File: src/rtl/axi_wr_mst.sv
// AXI4 write-channel master: accepts one burst command, issues AW, streams W beats
// from the local data port, collects B and pulses done. One burst outstanding.
module axi_wr_mst #(
    parameter int ADDR_W = 32,
    parameter int DATA_W = 32
) (
    input  logic                ACLK,
    input  logic                ARESETn,
    input  logic                cmd_valid,
    output logic                cmd_ready,
    input  logic [ADDR_W-1:0]   cmd_addr,
    input  logic [7:0]          cmd_len,
    input  logic [2:0]          cmd_size,
    input  logic [1:0]          cmd_burst,
    input  logic                wd_valid,
    output logic                wd_ready,
    input  logic [DATA_W-1:0]   wd_data,
    input  logic [DATA_W/8-1:0] wd_strb,
    output logic                done,
    output logic [1:0]          done_resp,
    output logic                AW_VALID,
    input  logic                AW_READY,
    output logic [ADDR_W-1:0]   AW_ADDR,
    output logic [7:0]          AW_LEN,
    output logic [2:0]          AW_SIZE,
    output logic [1:0]          AW_BURST,
    output logic                W_VALID,
    input  logic                W_READY,
    output logic [DATA_W-1:0]   W_DATA,
    output logic [DATA_W/8-1:0] W_STRB,
    output logic                W_LAST,
    input  logic                B_VALID,
    output logic                B_READY,
    input  logic [1:0]          B_RESP,
    output logic [2:0]          dbg_state
);

    localparam logic [2:0] S_IDLE = 3'd0;
    localparam logic [2:0] S_ADDR = 3'd1;
    localparam logic [2:0] S_DATA = 3'd2;
    localparam logic [2:0] S_RESP = 3'd3;
    localparam logic [2:0] S_ERR  = 3'd4;

    localparam int MAX_SIZE = $clog2(DATA_W / 8);

    logic [2:0]  state;
    logic        run_q;
    logic [7:0]  cnt;
    logic        in_data;
    logic [16:0] span;
    logic [16:0] end_off;
    logic [6:0]  low_mask;
    logic        wrap_len_ok;
    logic        cmd_legal;

    // Command legality is judged on the raw command inputs in the accept cycle.
    always_comb begin
        span        = ({9'd0, cmd_len} + 17'd1) << cmd_size;
        end_off     = {5'd0, cmd_addr[11:0]} + span;
        low_mask    = 7'((8'd1 << cmd_size) - 8'd1);
        wrap_len_ok = (cmd_len == 8'd1) || (cmd_len == 8'd3) ||
                      (cmd_len == 8'd7) || (cmd_len == 8'd15);
        cmd_legal   = 1'b1;
        if (cmd_size > 3'(MAX_SIZE)) cmd_legal = 1'b0;
        if (cmd_burst == 2'b11) cmd_legal = 1'b0;
        if (cmd_burst == 2'b10 && (!wrap_len_ok || (cmd_addr[6:0] & low_mask) != 7'd0))
            cmd_legal = 1'b0;
        if (cmd_burst == 2'b01 && end_off > 17'd4096) cmd_legal = 1'b0;
    end

    // Every channel transfers exactly on the edge where its VALID and READY are both
    // high; a VALID held by this block keeps its payload stable until that edge.
    // run_q keeps cmd_ready low while reset is asserted.
    assign in_data   = (state == S_DATA);
    assign cmd_ready = (state == S_IDLE) && run_q;
    assign AW_VALID  = (state == S_ADDR);
    assign W_VALID   = in_data && wd_valid;
    assign wd_ready  = in_data && W_READY;
    assign W_DATA    = in_data ? wd_data : '0;
    assign W_STRB    = in_data ? wd_strb : '0;
    assign W_LAST    = W_VALID && (cnt == AW_LEN);
    assign B_READY   = (state == S_RESP);
    assign dbg_state = state;

    always_ff @(posedge ACLK) begin
        if (!ARESETn) begin
            state     <= S_IDLE;
            run_q     <= 1'b0;
            cnt       <= 8'd0;
            AW_ADDR   <= '0;
            AW_LEN    <= 8'd0;
            AW_SIZE   <= 3'd0;
            AW_BURST  <= 2'd0;
            done      <= 1'b0;
            done_resp <= 2'b00;
        end else begin
            run_q <= 1'b1;
            done  <= 1'b0;
            case (state)
                S_IDLE: begin
                    if (cmd_valid && cmd_ready) begin
                        AW_ADDR  <= cmd_addr;
                        AW_LEN   <= cmd_len;
                        AW_SIZE  <= cmd_size;
                        AW_BURST <= cmd_burst;
                        cnt      <= 8'd0;
                        state    <= cmd_legal ? S_ADDR : S_ERR;
                    end
                end
                S_ADDR: begin
                    if (AW_READY) state <= S_DATA;
                end
                S_DATA: begin
                    if (W_VALID && W_READY) begin
                        if (cnt == AW_LEN) begin
                            cnt   <= 8'd0;
                            state <= S_RESP;
                        end else begin
                            cnt <= cnt + 8'd1;
                        end
                    end
                end
                S_RESP: begin
                    if (B_VALID) begin
                        done      <= 1'b1;
                        done_resp <= B_RESP;
                        state     <= S_IDLE;
                    end
                end
                S_ERR: begin
                    // Refused locally: report SLVERR without touching the bus.
                    done      <= 1'b1;
                    done_resp <= 2'b10;
                    state     <= S_IDLE;
                end
                default: state <= S_IDLE;
            endcase
        end
    end

endmodule

File: config.mk
export PLATFORM = asap7
export DESIGN_NAME = axi_wr_mst
export DESIGN_NICKNAME = d
export VERILOG_FILES = /design/src/rtl/axi_wr_mst.sv
export SDC_FILE = /design/constraint.sdc
export NUM_CORES = 1
export LEC_CHECK = 0
export ABC_AREA = 1
export BUFFER_PORTS_ARGS = -buffer_cell BUFx3_ASAP7_75t_R
export CORE_MARGIN = 0.75
export CORE_UTILIZATION = 50
export CORNER = TC
export CTS_BUF_LIST = BUFx4_ASAP7_75t_R BUFx8_ASAP7_75t_R
export DETAILED_ROUTE_END_ITERATION = 8
export PLACE_DENSITY = 0.79
export SLEW_MARGIN = 15
export SYNTH_ARGS = -nofsm -noshare
export SYNTH_HDL_FRONTEND = slang
export SYNTH_SLANG_ARGS = --single-unit
File: constraint.sdc
# times in ps, capacitances in fF
create_clock -name ACLK -period 840 [get_ports ACLK]
set_input_delay 126 -clock ACLK [delete_from_list [all_inputs] [get_ports ACLK]]
set_output_delay 126 -clock ACLK [all_outputs]
set_load 1 [all_outputs]
After elaboration in Yosys (flattened, before gate mapping). Cells that the tools add are included.

Bits in registers: 60. Latch bits: 0. Memory bits (writable): 0. Bits in read-only memories: 0. Bits of input ports: 90. Logic and storage cells: 78. Memories: 0.

Add/subtract/negate cells: 4. Multiply operators: 0. Div/mod/pow operators: 0. $lt $le $gt $ge: 2. Equality and inequality tests: 17. Shift operators: 2. Mux-type cells: 22. Bitwise operators: 1. Reductions and logical operators: 21.

Operators by type and width (number): two-way mux 32 bit (1); two-way mux 8 bit (3); two-way mux 3 bit (6); adder 12 x 17 -> 17 bit (1); > comparator 17 x 13 -> 1 bit (second input constant) (1); left shift 9 x 3 -> 17 bit (1); one-hot mux 8 bit (2 select lines) (1); one-hot mux 3 bit (4 select lines) (1); adder 8 x 1 -> 9 bit (second input constant) (1); adder 8 x 1 -> 8 bit (second input constant) (1); == test 8 x 1 -> 1 bit (second input constant) (1); == test 8 x 2 -> 1 bit (second input constant) (1); == test 8 x 3 -> 1 bit (second input constant) (1); == test 8 x 4 -> 1 bit (second input constant) (1); == test 8 bit (1); logical AND 1 bit (8); inequality test 2 x 1 -> 1 bit (second input constant) (4); bitwise AND 7 bit (1); nonzero test 7 bit (1); left shift 1 x 3 -> 7 bit (first input constant) (1); subtractor 7 x 1 -> 7 bit (second input constant) (1); == test 3 x 2 -> 1 bit (second input constant) (2); two-way mux 1 bit (6); AND reduction 5 bit (1); other kinds (16) (22).

Longest topological paths before layout. Gate-level depths: netlist of run 1.

Depth after elaboration: 12. Mapped depth: 22. Depth with buffers taken out: 21.

Worst setup path before layout of run 1. OpenSTA, ideal clock, no wires.

Path type: input to register. Start: in cmd_len[0]. End: reg state[0] (netlist: dbg_state[0]). Data arrival time: 525.2 ps. Required time: 818.5 ps. Setup slack: 293.4 ps. Stages: 22. Cell sequence: BUFx6f NAND2x2 NOR2x2 NOR2x1 OAI21x1 AOI21x1 NAND2x1 INVx1 FAx1 INVx1 NAND2x1 AOI21x1 XNOR2x2 NOR2x1 NAND2x1 NOR2x1 NAND3x1 OAI21x1 NAND2x1 AOI21x1 OAI21x1 AOI21x1.

Longest elaborated chain between the ends: 12.

RTL lines: start, declared (RTL line 12) `input logic [7:0] cmd_len,`; parallel branches: the longest is 8 deep, another holds adder 12 x 17 -> 17 bit; two-way mux 1 bit (*) (RTL line 68) `if (cmd_burst == 2'b01 && end_off > 17'd4096) cmd_legal = 1'b0;`; two-way mux 3 bit (*) (RTL line 107) `state <= cmd_legal ? S_ADDR : S_ERR;`; two-way mux 3 bit (*) (RTL line 101) `if (cmd_valid && cmd_ready) begin`; one-hot mux 3 bit (4 select lines) (*) (RTL line 99) `case (state)`; end signal, assigned (RTL line 107); end, declared (RTL line 46) `logic [2:0] state;`.

Mark *: on every way between the ends. The select of a mux whose other input is x is not followed. A chain may end at the register's enable or synchronous reset.

Final worst setup path of run 1.
Start: in cmd_size[1]. End: reg state[0] (netlist: dbg_state[0]).

Longest elaborated chain between the ends: 11.

RTL lines: start, declared (RTL line 13) `input logic [2:0] cmd_size,`; parallel branches: the longest is 7 deep, another holds adder 12 x 17 -> 17 bit; two-way mux 1 bit (*) (RTL line 68); two-way mux 3 bit (*) (RTL line 107); two-way mux 3 bit (*) (RTL line 101); one-hot mux 3 bit (4 select lines) (*) (RTL line 99).

Marked as above.

==> out/qor.tcl, run 1 <==
set qor(outcome) {finished clean}
set qor(most-common-layout-cells) {BUFx3_ASAP7_75t_R, INVx1_ASAP7_75t_R, NAND2x1_ASAP7_75t_R}
set qor(finalSetupViolCount) 0
set qor(hold_viol) 0
set qor(synth_flop_cell) {DFFHQNx1_ASAP7_75t_R}
set qor(grt.total_usage_pct) 10.7
set qor(post_synth_instance_area_um2) 74.1
set qor(tritoncts.num_buffers) 9
set qor(cts_buffer_depth) 2
set qor(regToRegStartpoint) {dbg_state[2]}
set qor(area_delta_synth_final_pct) 23.0
set qor(worstPathBufferInverterCount) 4
set qor(floorplan.die_area_um2) 187
set qor(final_min_period_over_clock_period_pct) 63.6
set qor(drt_wl_total_um) 1620
set qor(buffer_ports.inserted) 182
set qor(die_height_um) 13.7
set qor(fin_setup_tns_ps) 0
set qor(synth_area_per_inst_um2) 0.113
set qor(cts_tree) {done}
set qor(total_leakage_power_nw) 81.9
set qor(power_per_cell_area_mw_per_mm2) 4210
set qor(clock_sink_count) 60
set qor(post_synth_fa_ha_maj_area_fraction_pct) 0.276
set qor(routed_via_density) 6.54
set qor(total_power_w) 0.000383
set qor(htreeDepth) 3
set qor(critPathCaptureType) {register}
set qor(critical_path_class) {input port to register}
set qor(leading_cell_type_in_the_layout_fill_and_taps_excluded) {BUFx3_ASAP7_75t_R}
set qor(antenna_cells) 0
set qor(postSynthCellCount) 658
set qor(worst_ep_required_time_ps) 887
set qor(route.vias.total) 5960
set qor(worstPathCellList) {BUFx3 -> INVx2 -> NOR2x1 -> AOI21x1 -> NAND2x1 -> INVx1 -> FAx1 -> INVx1 -> NAND2x1 -> AOI21x1 -> XNOR2x2 -> NOR2x1 -> NAND2x1 -> NOR2x1 -> NAND3x1 -> OAI21x1 -> NAND2x1 -> AOI21x1 -> OAI21x1 -> AOI21x1}
set qor(yosys_register_bits) 60
set qor(drtAntennaViolNets) 0
set qor(cp_top_family) {buffers and inverters}
set qor(holdCritPathClass) {register to register}
set qor(floorplan.die.width_um) 13.7
set qor(global_route.overflow_total) 0
set qor(synth.yosys.seq_area_share_pct) 23.6
set qor(max_slew_margin_pct) 28.3
set qor(synth.distinct_cells) 39
set qor(timing.max_cap.violations) 0
set qor(area.sequential_um2) 17.5
set qor(timing.hold.worst.start) {cnt[4]}
set qor(number_of_global_route_vias_before_repair) 5640
set qor(clk-insertion-delay-late_ps) 62
set qor(filler_cell_count) 765
set qor(synth_fp_nets) 749
set qor(critical_path.max_stage_delay_ps) 60
set qor(start_util_pct) 51.3
set qor(start_kind) {input port}
set qor(post-route-min-period_ps) 534
set qor(ys_warn_count) 1
set qor(worst_setup_hold_path_clk_slew_ps) 21
set qor(clock-skew-final_ps) 3.98
set qor(clock_tree.root_cell) {BUFx4_ASAP7_75t_R}
set qor(yosys.area_share.xor_xnor_pct) 3.50
set qor(rsz0062_at_grt) {no}
set qor(synth_async_sr_flop_share_pct) 0
set qor(synth_simple_gate_area_share_pct) 32.8
set qor(layout-drive-gt1-share_pct) 38.0
set qor(achievable-frequency_mhz) 1870
set qor(worst_path_max_delay_cell) {INVx2_ASAP7_75t_R}
set qor(rows) 44
set qor(grt_start_max_net_pins) 68
set qor(largest_family_of_logic_cells_by_synthesized_area) {simple AND/OR/NAND/NOR gates}
set qor(worst_setup_path_startpoint) {cmd_size[1]}
set qor(core-area_um2) 144
set qor(gp_routability_congestion) 0.590
set qor(final_max_slew_viol_count) 0
set qor(drtPass1Iterations) 4
set qor(cts_resized) 0
set qor(route.detailed.wl_per_inst_um) 1.78
set qor(cts_setup_buffers) 0
set qor(grt_pass1_wl_um) 2580
set qor(cts-hold-fix-buffers) 0
set qor(crit_arrival_ps) 582
set qor(vdd_ir_drop_max_uv) 1340
set qor(finalNetCount) 909
set qor(tightest_slew_ps) 230
set qor(synth_compound_area_share_pct) 28.1
set qor(cp_max_fo) 19
set qor(detail_route.drc_violations) 0
set qor(first_iter_violations) 223
set qor(post-dp-hpwl_um) 1330
set qor(io-pin-count) 183
set qor(multi_input_comb_area_um2) 47.9
[metal layers]
metal	part of all wire, %	vias up	track usage (%)	wire length, um
M1	-	2462	-	-
M2	38	3059	24.9	616
M3	45	334	20.5	731
M4	12	105	3.56	187
M5	5.2	0	3.23	84
M6	0	0	0	0
M7	0	-	0	0
[through the flow]
| step | worst slack (ps) | instances | util [%] | hold WS, ps | cell area [um^2] |
|---|---|---|---|---|---|
| 2_1_floorplan | 293 | 658 | - | 57.7 | 74.1 |
| 3_3_place_gp | 246 | 893 | 61.9 | 59.2 | 89.4 |
| 3_5_place_dp | 234 | 893 | 61.9 | 61.3 | 89.4 |
| 4_1_cts | 303 | 909 | 62.9 | 61.4 | 90.8 |
| 5_1_grt | 287 | 911 | 63.1 | 62.6 | 91.1 |
| 6_report | 306 | 911 | 63.1 | 60.4 | 91.1 |
[final timing paths]
path	to	slack [ps]	cells past startpoint
hold reg to reg	cnt[4]	60	1
setup reg to reg	cnt[7]	327	10
setup / recovery	dbg_state[0]	306	20
hold / removal	cnt[4]	60	1
[cell type report]
class                      instances  area share (%)
clock buffer                      11            1.23
sequential                        60            19.2
multi-input combinational        441            52.5
tap                               88            2.82
inverter                         121            5.95
timing repair buffer             185            17.9
clock inverter                     5           0.368
[Yosys cell counts, types with 2 or more instances]
master,n,share of area (%)
OA211x2_ASAP7_75t_R,46,7.2
AO22x1_ASAP7_75t_R,2,0.35
AND3x1_ASAP7_75t_R,58,6.9
NAND3x2_ASAP7_75t_R,3,1.2
DFFHQNx1_ASAP7_75t_R,60,24
AND2x2_ASAP7_75t_R,21,2.5
INVx1_ASAP7_75t_R,114,6.7
OR4x1_ASAP7_75t_R,5,0.69
BUFx2_ASAP7_75t_R,26,2.6
NOR3x1_ASAP7_75t_R,6,1.3
NOR2x2_ASAP7_75t_R,7,1.4
OAI21x1_ASAP7_75t_R,59,9.3
NAND2x2_ASAP7_75t_R,8,1.6
AO21x1_ASAP7_75t_R,16,1.9
OR3x1_ASAP7_75t_R,5,0.59
NOR2x1_ASAP7_75t_R,39,4.6
NAND2x1_ASAP7_75t_R,77,9.1
OA21x2_ASAP7_75t_R,2,0.28
AOI21x1_ASAP7_75t_R,52,8.2
BUFx5_ASAP7_75t_R,3,0.47
XOR2x2_ASAP7_75t_R,13,2.8
INVx2_ASAP7_75t_R,6,0.47
NAND3x1_ASAP7_75t_R,10,2.2
BUFx6f_ASAP7_75t_R,5,0.98
[sequential cells by signal (all words and copies together) (netlist names)]
register and cells:
AW_ADDR 32, AW_LEN 8, cnt 8, AW_SIZE 3, dbg_state 3, AW_BURST 2, done_resp 2, done 1
run_q 1
[power by group]
part | switching (W) | internal, W
Clock | 0.0000322 | 0.0000253
Combinational | 0.000104 | 0.000103
Sequential | 0.0000120 | 0.000107
[logic make-up after synthesis]
kind of cell	Yosys count
AO/OA/AOI/OAI	181
buffers and inverters	157
AND/OR/NAND/NOR	243
flip-flops	60
XOR/XNOR	16
adder cells (fa/ha/maj)	1
Note: power is estimated with default switching activity, not from simulation.
==> inputs of run 2 (changes only) <==
--- a/config.mk
+++ b/config.mk
@@ -8,11 +8,11 @@
 export ABC_AREA = 1
 export BUFFER_PORTS_ARGS = -buffer_cell BUFx3_ASAP7_75t_R
 export CORE_MARGIN = 0.75
-export CORE_UTILIZATION = 50
+export CORE_UTILIZATION = 49
 export CORNER = TC
 export CTS_BUF_LIST = BUFx4_ASAP7_75t_R BUFx8_ASAP7_75t_R
 export DETAILED_ROUTE_END_ITERATION = 8
-export PLACE_DENSITY = 0.79
+export PLACE_DENSITY = 0.8
 export SLEW_MARGIN = 15
 export SYNTH_ARGS = -nofsm -noshare
 export SYNTH_HDL_FRONTEND = slang
==> constraint.sdc (replaced) <==
# times in ps, capacitances in fF
create_clock -name ACLK -period 440 [get_ports ACLK]
set_input_delay 66 -clock ACLK [delete_from_list [all_inputs] [get_ports ACLK]]
set_output_delay 66 -clock ACLK [all_outputs]
set_load 1 [all_outputs]
==> run 2 against run 1 <==
Compared with the run above:
- register-to-register slack got worse by 240 ps
- clock power is 110% higher
- worst setup slack worse by 290 ps
- worst hold slack got worse by 31 ps
- critical path type unchanged
- final area up 7.5%
- sequential share of layout area decreased by 1.3 points
- sequential cell count unchanged
==> out/qor.tcl, run 2 (same netlist as run 1, synthesis figures left out) <==
set qor(worstRegToRegCells) 10 ;# unchanged
set qor(route.detailed.wl_per_inst_um) 1.74 ;# -2.4%
set qor(cts_buffer_depth) 2 ;# unchanged
set qor(hold_path_end) {dbg_state[0]}
set qor(htreeDepth) 3 ;# unchanged
set qor(drtPass1Iterations) 4 ;# unchanged
set qor(final_min_period_over_clock_period_pct) 95.7
set qor(post-dp-hpwl_um) 1400 ;# +5.8%
set qor(max_slew_margin_pct) 40.3 ;# +12 points
set qor(grt_pass1_wl_um) 2810 ;# +9.1%
set qor(core-area_um2) 149 ;# +3.2%
set qor(multi_input_comb_area_um2) 47.9 ;# unchanged
set qor(crit_arrival_ps) 477 ;# -105 ps
set qor(routed_via_density) 6.42 ;# -1.9%
set qor(worst_ep_required_time_ps) 496 ;# -392 ps
set qor(regToRegStartpoint) {dbg_state[2]}
set qor(largest_reg_flops) 32 ;# unchanged
set qor(grt.total_usage_pct) 11.2 ;# +0.47 points
set qor(filler_cell_count) 787 ;# +2.9%
set qor(layout-drive-gt1-share_pct) 42.8 ;# +4.8 points
set qor(finalNetCount) 978 ;# +7.6%
set qor(final_max_slew_viol_count) 0 ;# unchanged
set qor(detail_route.drc_violations) 0 ;# unchanged
set qor(rows) 45 ;# +2.3%
set qor(area.sequential_um2) 17.5 ;# unchanged
set qor(clock-skew-final_ps) 4.50 ;# +0.520 ps
set qor(worstPathBufferInverterCount) 3 ;# -1
set qor(antenna_cells) 0 ;# unchanged
set qor(worst_setup_hold_path_clk_slew_ps) 21 ;# about the same
set qor(global_route.overflow_total) 0 ;# unchanged
set qor(number_of_global_route_vias_before_repair) 6139 ;# +8.8%
set qor(cp_top_family) {simple AND/OR/NAND/NOR gates}
set qor(timing.hold.ws_ps) 29.9 ;# -30.5 ps
set qor(critical_path_class) {input port to register}
set qor(die_height_um) 13.8 ;# +0.91%
set qor(timing.hold.worst.start) {AW_READY}
set qor(cts_tree) {done}
set qor(most-common-layout-cells) {BUFx3_ASAP7_75t_R, INVx1_ASAP7_75t_R, NAND2x1_ASAP7_75t_R}
set qor(total_leakage_power_nw) 91.9 ;# +12%
set qor(critical_path_cell_count) 20 ;# unchanged
set qor(hold_path_depth) 3 ;# +2
set qor(area_delta_synth_final_pct) 32.3
set qor(total_power_w) 0.000761 ;# +98%
set qor(gp_routability_congestion) 0.606 ;# +2.7%
set qor(io-pin-count) 183 ;# unchanged
set qor(cp_max_fo) 7 ;# -12
set qor(leading_cell_type_in_the_layout_fill_and_taps_excluded) {BUFx3_ASAP7_75t_R}
set qor(registers.top_by_ff_count) {AW_ADDR}
set qor(power_per_cell_area_mw_per_mm2) 7770 ;# +85%
set qor(post-route-min-period_ps) 421
set qor(cts-hold-fix-buffers) 0 ;# unchanged
set qor(clock_sink_count) 60 ;# unchanged
set qor(reg2reg_slack_ps) 90 ;# -237 ps
set qor(holdCritPathClass) {input port to register}
set qor(hold_viol) 0 ;# unchanged
set qor(drt_wl_total_um) 1700 ;# +5.3%
set qor(r2r_end) {cnt[7]}
set qor(clock_tree.root_cell) {BUFx4_ASAP7_75t_R}
set qor(tightest_slew_ps) 191 ;# -38.6 ps
set qor(finalSetupViolCount) 0 ;# unchanged
set qor(worst_path_max_delay_cell) {NAND2x1_ASAP7_75t_R}
set qor(route.vias.total) 6301 ;# +5.7%
set qor(largestRegisters) {AW_ADDR x32, AW_LEN x8, cnt x8}
set qor(achievable-frequency_mhz) 2370
set qor(buffer_ports.inserted) 182 ;# unchanged
set qor(start_util_pct) 49.7 ;# -1.6 points
set qor(timing.max_cap.violations) 0 ;# unchanged
set qor(floorplan.die.width_um) 13.8 ;# +0.91%
set qor(rsz0062_at_grt) {no}
set qor(clk-insertion-delay-late_ps) 63 ;# about the same
set qor(post_dp_cell_area_um2) 96.2 ;# +7.6%
set qor(start_kind) {input port}
set qor(worstPathCellList) {BUFx3 -> NAND2x2 -> NOR2x2 -> NOR2x1 -> BUFx3 -> OAI21x1 -> AO21x1 -> AOI21x1 -> OAI21x1 -> NAND2x1 -> NOR2x1 -> BUFx3 -> AOI21x1 -> XOR2x2 -> NAND3x1 -> OAI21x1 -> NAND2x1 -> AOI21x1 -> OAI21x1 -> AOI21x1}
set qor(vdd_ir_drop_max_uv) 4100 ;# +210%
set qor(critPathCaptureType) {register}
set qor(grt_start_max_net_pins) 92 ;# +35%
set qor(drtAntennaViolNets) 0 ;# unchanged
set qor(final_cell_area_um2) 98.0 ;# +7.5%
set qor(tritoncts.num_buffers) 9 ;# unchanged
set qor(outcome) {finished clean}
set qor(first_iter_violations) 145 ;# -35%
set qor(final_core_utilization_pct) 65.8 ;# +2.7 points
set qor(critical_path.max_stage_delay_ps) 34 ;# -26 ps
set qor(floorplan.die_area_um2) 190 ;# +1.8%
set qor(fin_setup_tns_ps) 0 ;# unchanged
[run 2: cell types whose count changed in the layout (fill, tap and decap cells not counted)]
cell,previous run,this run
BUFx3_ASAP7_75t_R,183,242
INVx2_ASAP7_75t_R,9,8
BUFx8_ASAP7_75t_R,0,2
BUFx6f_ASAP7_75t_R,2,12
BUFx4_ASAP7_75t_R,11,10
[run 2: layout make-up]
type | count | area share (%)
multi-input cells | 441 | 48.9
repair buffers | 254 | 23.4
flip-flops and latches | 60 | 17.9
inverters | 121 | 5.54
well taps | 90 | 2.68
clock buffers | 12 | 1.40
clock inverters | 4 | 0.283
[run 2: repair_timing]
| action | 4_1_cts | 5_1_grt |
|---|---|---|
| endpoints found under the setup margin | 0 | 1 |
| setup buffers | 0 | 2 |
| resized for setup | 0 | 0 |
[run 2: power breakdown]
group	internal, W	switching, W
Clock	0.0000587	0.0000621
Sequential	0.000205	0.0000231
Combinational	0.000208	0.000203
[run 2: worst min-delay path, stage by stage]
cell and delay (ps):
BUFx3_ASAP7_75t_R 12, OA22x2_ASAP7_75t_R 20, AOI21x1_ASAP7_75t_R 9
[run 2: how the worst max path moves through the flow]
stage	start	end
floorplan	cmd_len[0]	dbg_state[0]
global placement	cmd_len[0]	dbg_state[0]
detailed placement	cmd_len[0]	dbg_state[0]
CTS	cmd_len[0]	dbg_state[0]
global route	cmd_len[0]	dbg_state[0]
finish	cmd_len[2]	dbg_state[0]
[run 2: metrics by stage]
step                setup slack [ps]  cells
finish                          18.7    982
detailed placement             -50.3    964
global route                    1.56    982
global placement               -42.2    964
CTS                             16.0    980
floorplan                      -43.2    658
[run 2: per-layer routing]
layer  vias up  GRT usage [%]  wire length [um]
M4         106           3.45               163
M7           -              0                 0
M3         384           22.6               833
M5           0           3.31                74
M1        2601              -                 -
M6           0              0                 0
M2        3210           24.8               632
==> inputs of run 3 (changes only) <==
--- a/config.mk
+++ b/config.mk
@@ -12,6 +12,8 @@
 export CORNER = TC
 export CTS_BUF_LIST = BUFx4_ASAP7_75t_R BUFx8_ASAP7_75t_R
 export DETAILED_ROUTE_END_ITERATION = 8
+export GPL_TIMING_DRIVEN = 0
+export MAX_ROUTING_LAYER = M5
 export PLACE_DENSITY = 0.8
 export SLEW_MARGIN = 15
 export SYNTH_ARGS = -nofsm -noshare
==> constraint.sdc (replaced) <==
# times in ps, capacitances in fF
create_clock -name ACLK -period 380 [get_ports ACLK]
set_input_delay 57 -clock ACLK [delete_from_list [all_inputs] [get_ports ACLK]]
set_output_delay 57 -clock ACLK [all_outputs]
set_load 1 [all_outputs]
==> run 3 against run 2 <==
Compared with the run above:
- the run now ends with setup timing unresolved
- combinational power is 18% higher
- clock power is 19% higher
- final area is 0.34% higher
- worst hold slack worse by 9.7 ps
- critical path depth is 2 higher
- count of clock-buffer cells in the layout is 1 higher
- clock skew is 0.65 ps lower
- sequential cell count stayed put
- via count is 3.4% higher
- cell count is 0.41% lower
==> out/qor.tcl, run 3 (same netlist as run 1, synthesis figures left out) <==
set qor(core-area_um2) 149 ;# unchanged
set qor(clock_sink_count) 60 ;# unchanged
set qor(clock_tree.root_cell) {BUFx4_ASAP7_75t_R}
set qor(violations_in_the_final_reports) {setup timing}
set qor(buffer_ports.inserted) 177 ;# -2.7%
set qor(finalNetCount) 974 ;# -0.41%
set qor(drtAntennaViolNets) 0 ;# unchanged
set qor(worst_slack_ps) -27.6 ;# -46.3 ps
set qor(cp_max_fo) 5 ;# -2
set qor(final_cell_area_um2) 98.3 ;# +0.34%
set qor(placement.setup.worst_slack_ps) -142 ;# -91.2 ps
set qor(drt_wl_total_um) 1780 ;# +4.6%
set qor(fin_setup_tns_ps) -45.3 ;# -45.3 ps
set qor(largest_reg_flops) 32 ;# unchanged
set qor(finalSetupViolCount) 2 ;# +2
set qor(die_height_um) 13.8 ;# unchanged
set qor(layout-drive-gt1-share_pct) 43.4 ;# +0.53 points
set qor(registers.top_by_ff_count) {AW_ADDR}
set qor(critical_path_class) {input port to register}
set qor(grt_pass1_wl_um) 2870 ;# +2.0%
set qor(largestRegisters) {AW_ADDR x32, AW_LEN x8, cnt x8}
set qor(start_kind) {input port}
set qor(total_leakage_power_nw) 92.1 ;# +0.22%
set qor(crit_arrival_ps) 455 ;# -22 ps
set qor(vdd_ir_drop_max_uv) 2900 ;# -29%
set qor(hold_viol) 0 ;# unchanged
set qor(drtPass1Iterations) 4 ;# unchanged
set qor(rsz0062_at_grt) {yes}
set qor(outcome) {finished with violations}
set qor(rows) 45 ;# unchanged
set qor(leading_cell_type_in_the_layout_fill_and_taps_excluded) {BUFx3_ASAP7_75t_R}
set qor(final_max_slew_viol_count) 0 ;# unchanged
set qor(clock-skew-final_ps) 3.84 ;# -0.652 ps
set qor(grt.total_usage_pct) 14.8 ;# +3.7 points
set qor(post-route-min-period_ps) 408
set qor(achievable-frequency_mhz) 2450
set qor(total_power_w) 0.000896 ;# +18%
set qor(grt_start_max_net_pins) 11 ;# -88%
set qor(most-common-layout-cells) {BUFx3_ASAP7_75t_R, INVx1_ASAP7_75t_R, NAND2x1_ASAP7_75t_R}
set qor(power_per_cell_area_mw_per_mm2) 9110 ;# +17%
set qor(filler_cell_count) 796 ;# +1.1%
set qor(tightest_slew_ps) 68.4 ;# -123 ps
set qor(clk-insertion-delay-late_ps) 63 ;# about the same
set qor(floorplan.die.width_um) 13.8 ;# unchanged
set qor(route.vias.total) 6513 ;# +3.4%
set qor(route.detailed.wl_per_inst_um) 1.82 ;# +5.1%
set qor(global_route.overflow_total) 0 ;# unchanged
set qor(detail_route.drc_violations) 0 ;# unchanged
set qor(number_of_global_route_vias_before_repair) 6198 ;# +0.96%
set qor(routed_via_density) 6.66 ;# +3.8%
set qor(io-pin-count) 183 ;# unchanged
set qor(start_util_pct) 49.7 ;# unchanged
set qor(final_min_period_over_clock_period_pct) 107
set qor(htreeDepth) 3 ;# unchanged
set qor(reg2reg_slack_ps) 22 ;# -67 ps
set qor(cts_tree) {done}
set qor(floorplan.die_area_um2) 190 ;# unchanged
set qor(critPathCaptureType) {register}
set qor(timing.hold.ws_ps) 20.3 ;# -9.66 ps
set qor(antenna_cells) 0 ;# unchanged
set qor(cts_buffer_depth) 2 ;# unchanged
set qor(timing.max_cap.violations) 0 ;# unchanged
set qor(tritoncts.num_buffers) 9 ;# unchanged
set qor(worst_setup_hold_path_clk_slew_ps) 21 ;# about the same
set qor(post-dp-hpwl_um) 1450 ;# +3.2%
set qor(post_dp_cell_area_um2) 92.3 ;# -4.0%
set qor(worst_ep_required_time_ps) 428 ;# -68 ps
set qor(max_slew_margin_pct) 78.6 ;# +38 points
set qor(holdCritPathClass) {input port to register}
set qor(area_delta_synth_final_pct) 32.8
set qor(gp_routability_congestion) 0.688 ;# +14%
set qor(first_iter_violations) 118 ;# -19%
-- run 3: cell types whose count changed in the layout (fill, tap and decap cells not counted), moves of 2 or more --
cell and change:
BUFx12f_ASAP7_75t_R +2, BUFx2_ASAP7_75t_R +26, BUFx3_ASAP7_75t_R -38, BUFx4f_ASAP7_75t_R +2, BUFx5_ASAP7_75t_R +3, INVx1_ASAP7_75t_R -2, INVx4_ASAP7_75t_R -2, INVx5_ASAP7_75t_R +2
NAND2x1_ASAP7_75t_R -2, NAND2x2_ASAP7_75t_R +2, NOR2x1_ASAP7_75t_R -2, NOR2x2_ASAP7_75t_R +2
-- run 3: per-layer routing --
metal	global-route usage, %	wire length [um]	part of all wire, %	vias to the layer above
M1	-	-	-	2591
M2	25.7	662	37	3373
M3	23.1	856	48	438
M4	3.29	186	10	111
M5	3.16	78	4.4	0
M6	-	0	0	0
M7	-	0	0	-
-- run 3: area by class of cell --
type	count	area [um^2]	share of cell area, %
Timing Repair Buffer	214	19.3	19.7
Buffer	36	3.46	3.51
Sequential cell	60	17.5	17.8
Inverter	121	5.47	5.56
Multi-Input combinational cell	441	48.2	49.1
Clock inverter	3	0.248	0.252
Clock buffer	13	1.47	1.50
Tap cell	90	2.62	2.67
-- run 3: worst paths after layout --
check | cells past startpoint | end | startpoint
hold reg to reg | 1 | cnt[4] | cnt[4]
setup reg to reg | 9 | cnt[7] | dbg_state[1]
setup / recovery | 22 | dbg_state[0] | cmd_len[1]
hold / removal | 2 | run_q | ARESETn
-- run 3: timing repair --
action,in CTS,in global routing
setup buffers,24,12
gates cloned,0,0
pin swaps,30,35
hold buffers,1,0
resized for setup,7,7
endpoints found under the setup margin,2,2
endpoints found under the hold margin,1,0
-- run 3: per-stage QoR --
step                      utilization (%)  cells
after global routing                 66.0    978
after detailed placement             62.0    925
after CTS                            65.0    966
after floorplan                         -    658
final                                66.0    978
after global placement               62.0    925
-- run 3: power breakdown --
part | total [W] | internal, W | switching, W
combinational | 0.000487 | 0.000247 | 0.000240
clock | 0.000144 | 0.0000728 | 0.0000715
sequential | 0.000264 | 0.000237 | 0.0000269
total | 0.000896 | 0.000557 | 0.000339
-- run 3: critical path: stages --
cell and delay [ps]:
BUFx12f_ASAP7_75t_R 15, NAND2x2_ASAP7_75t_R 14, BUFx6f_ASAP7_75t_R 22, NOR2x2_ASAP7_75t_R 19, AOI21x1_ASAP7_75t_R 21, OAI21x1_ASAP7_75t_R 18
AOI21x1_ASAP7_75t_R 20, OAI21x1_ASAP7_75t_R 20, BUFx6f_ASAP7_75t_R 23, NAND3x2_ASAP7_75t_R 17, OAI21x1_ASAP7_75t_R 18, INVx2_ASAP7_75t_R 11
OAI21x1_ASAP7_75t_R 23, XOR2x2_ASAP7_75t_R 41, NAND2x1_ASAP7_75t_R 10, NOR2x1_ASAP7_75t_R 15, NAND3x1_ASAP7_75t_R 13, OAI21x1_ASAP7_75t_R 15
NAND2x1_ASAP7_75t_R 12, AOI21x1_ASAP7_75t_R 20, OAI21x1_ASAP7_75t_R 13, AOI21x1_ASAP7_75t_R 14
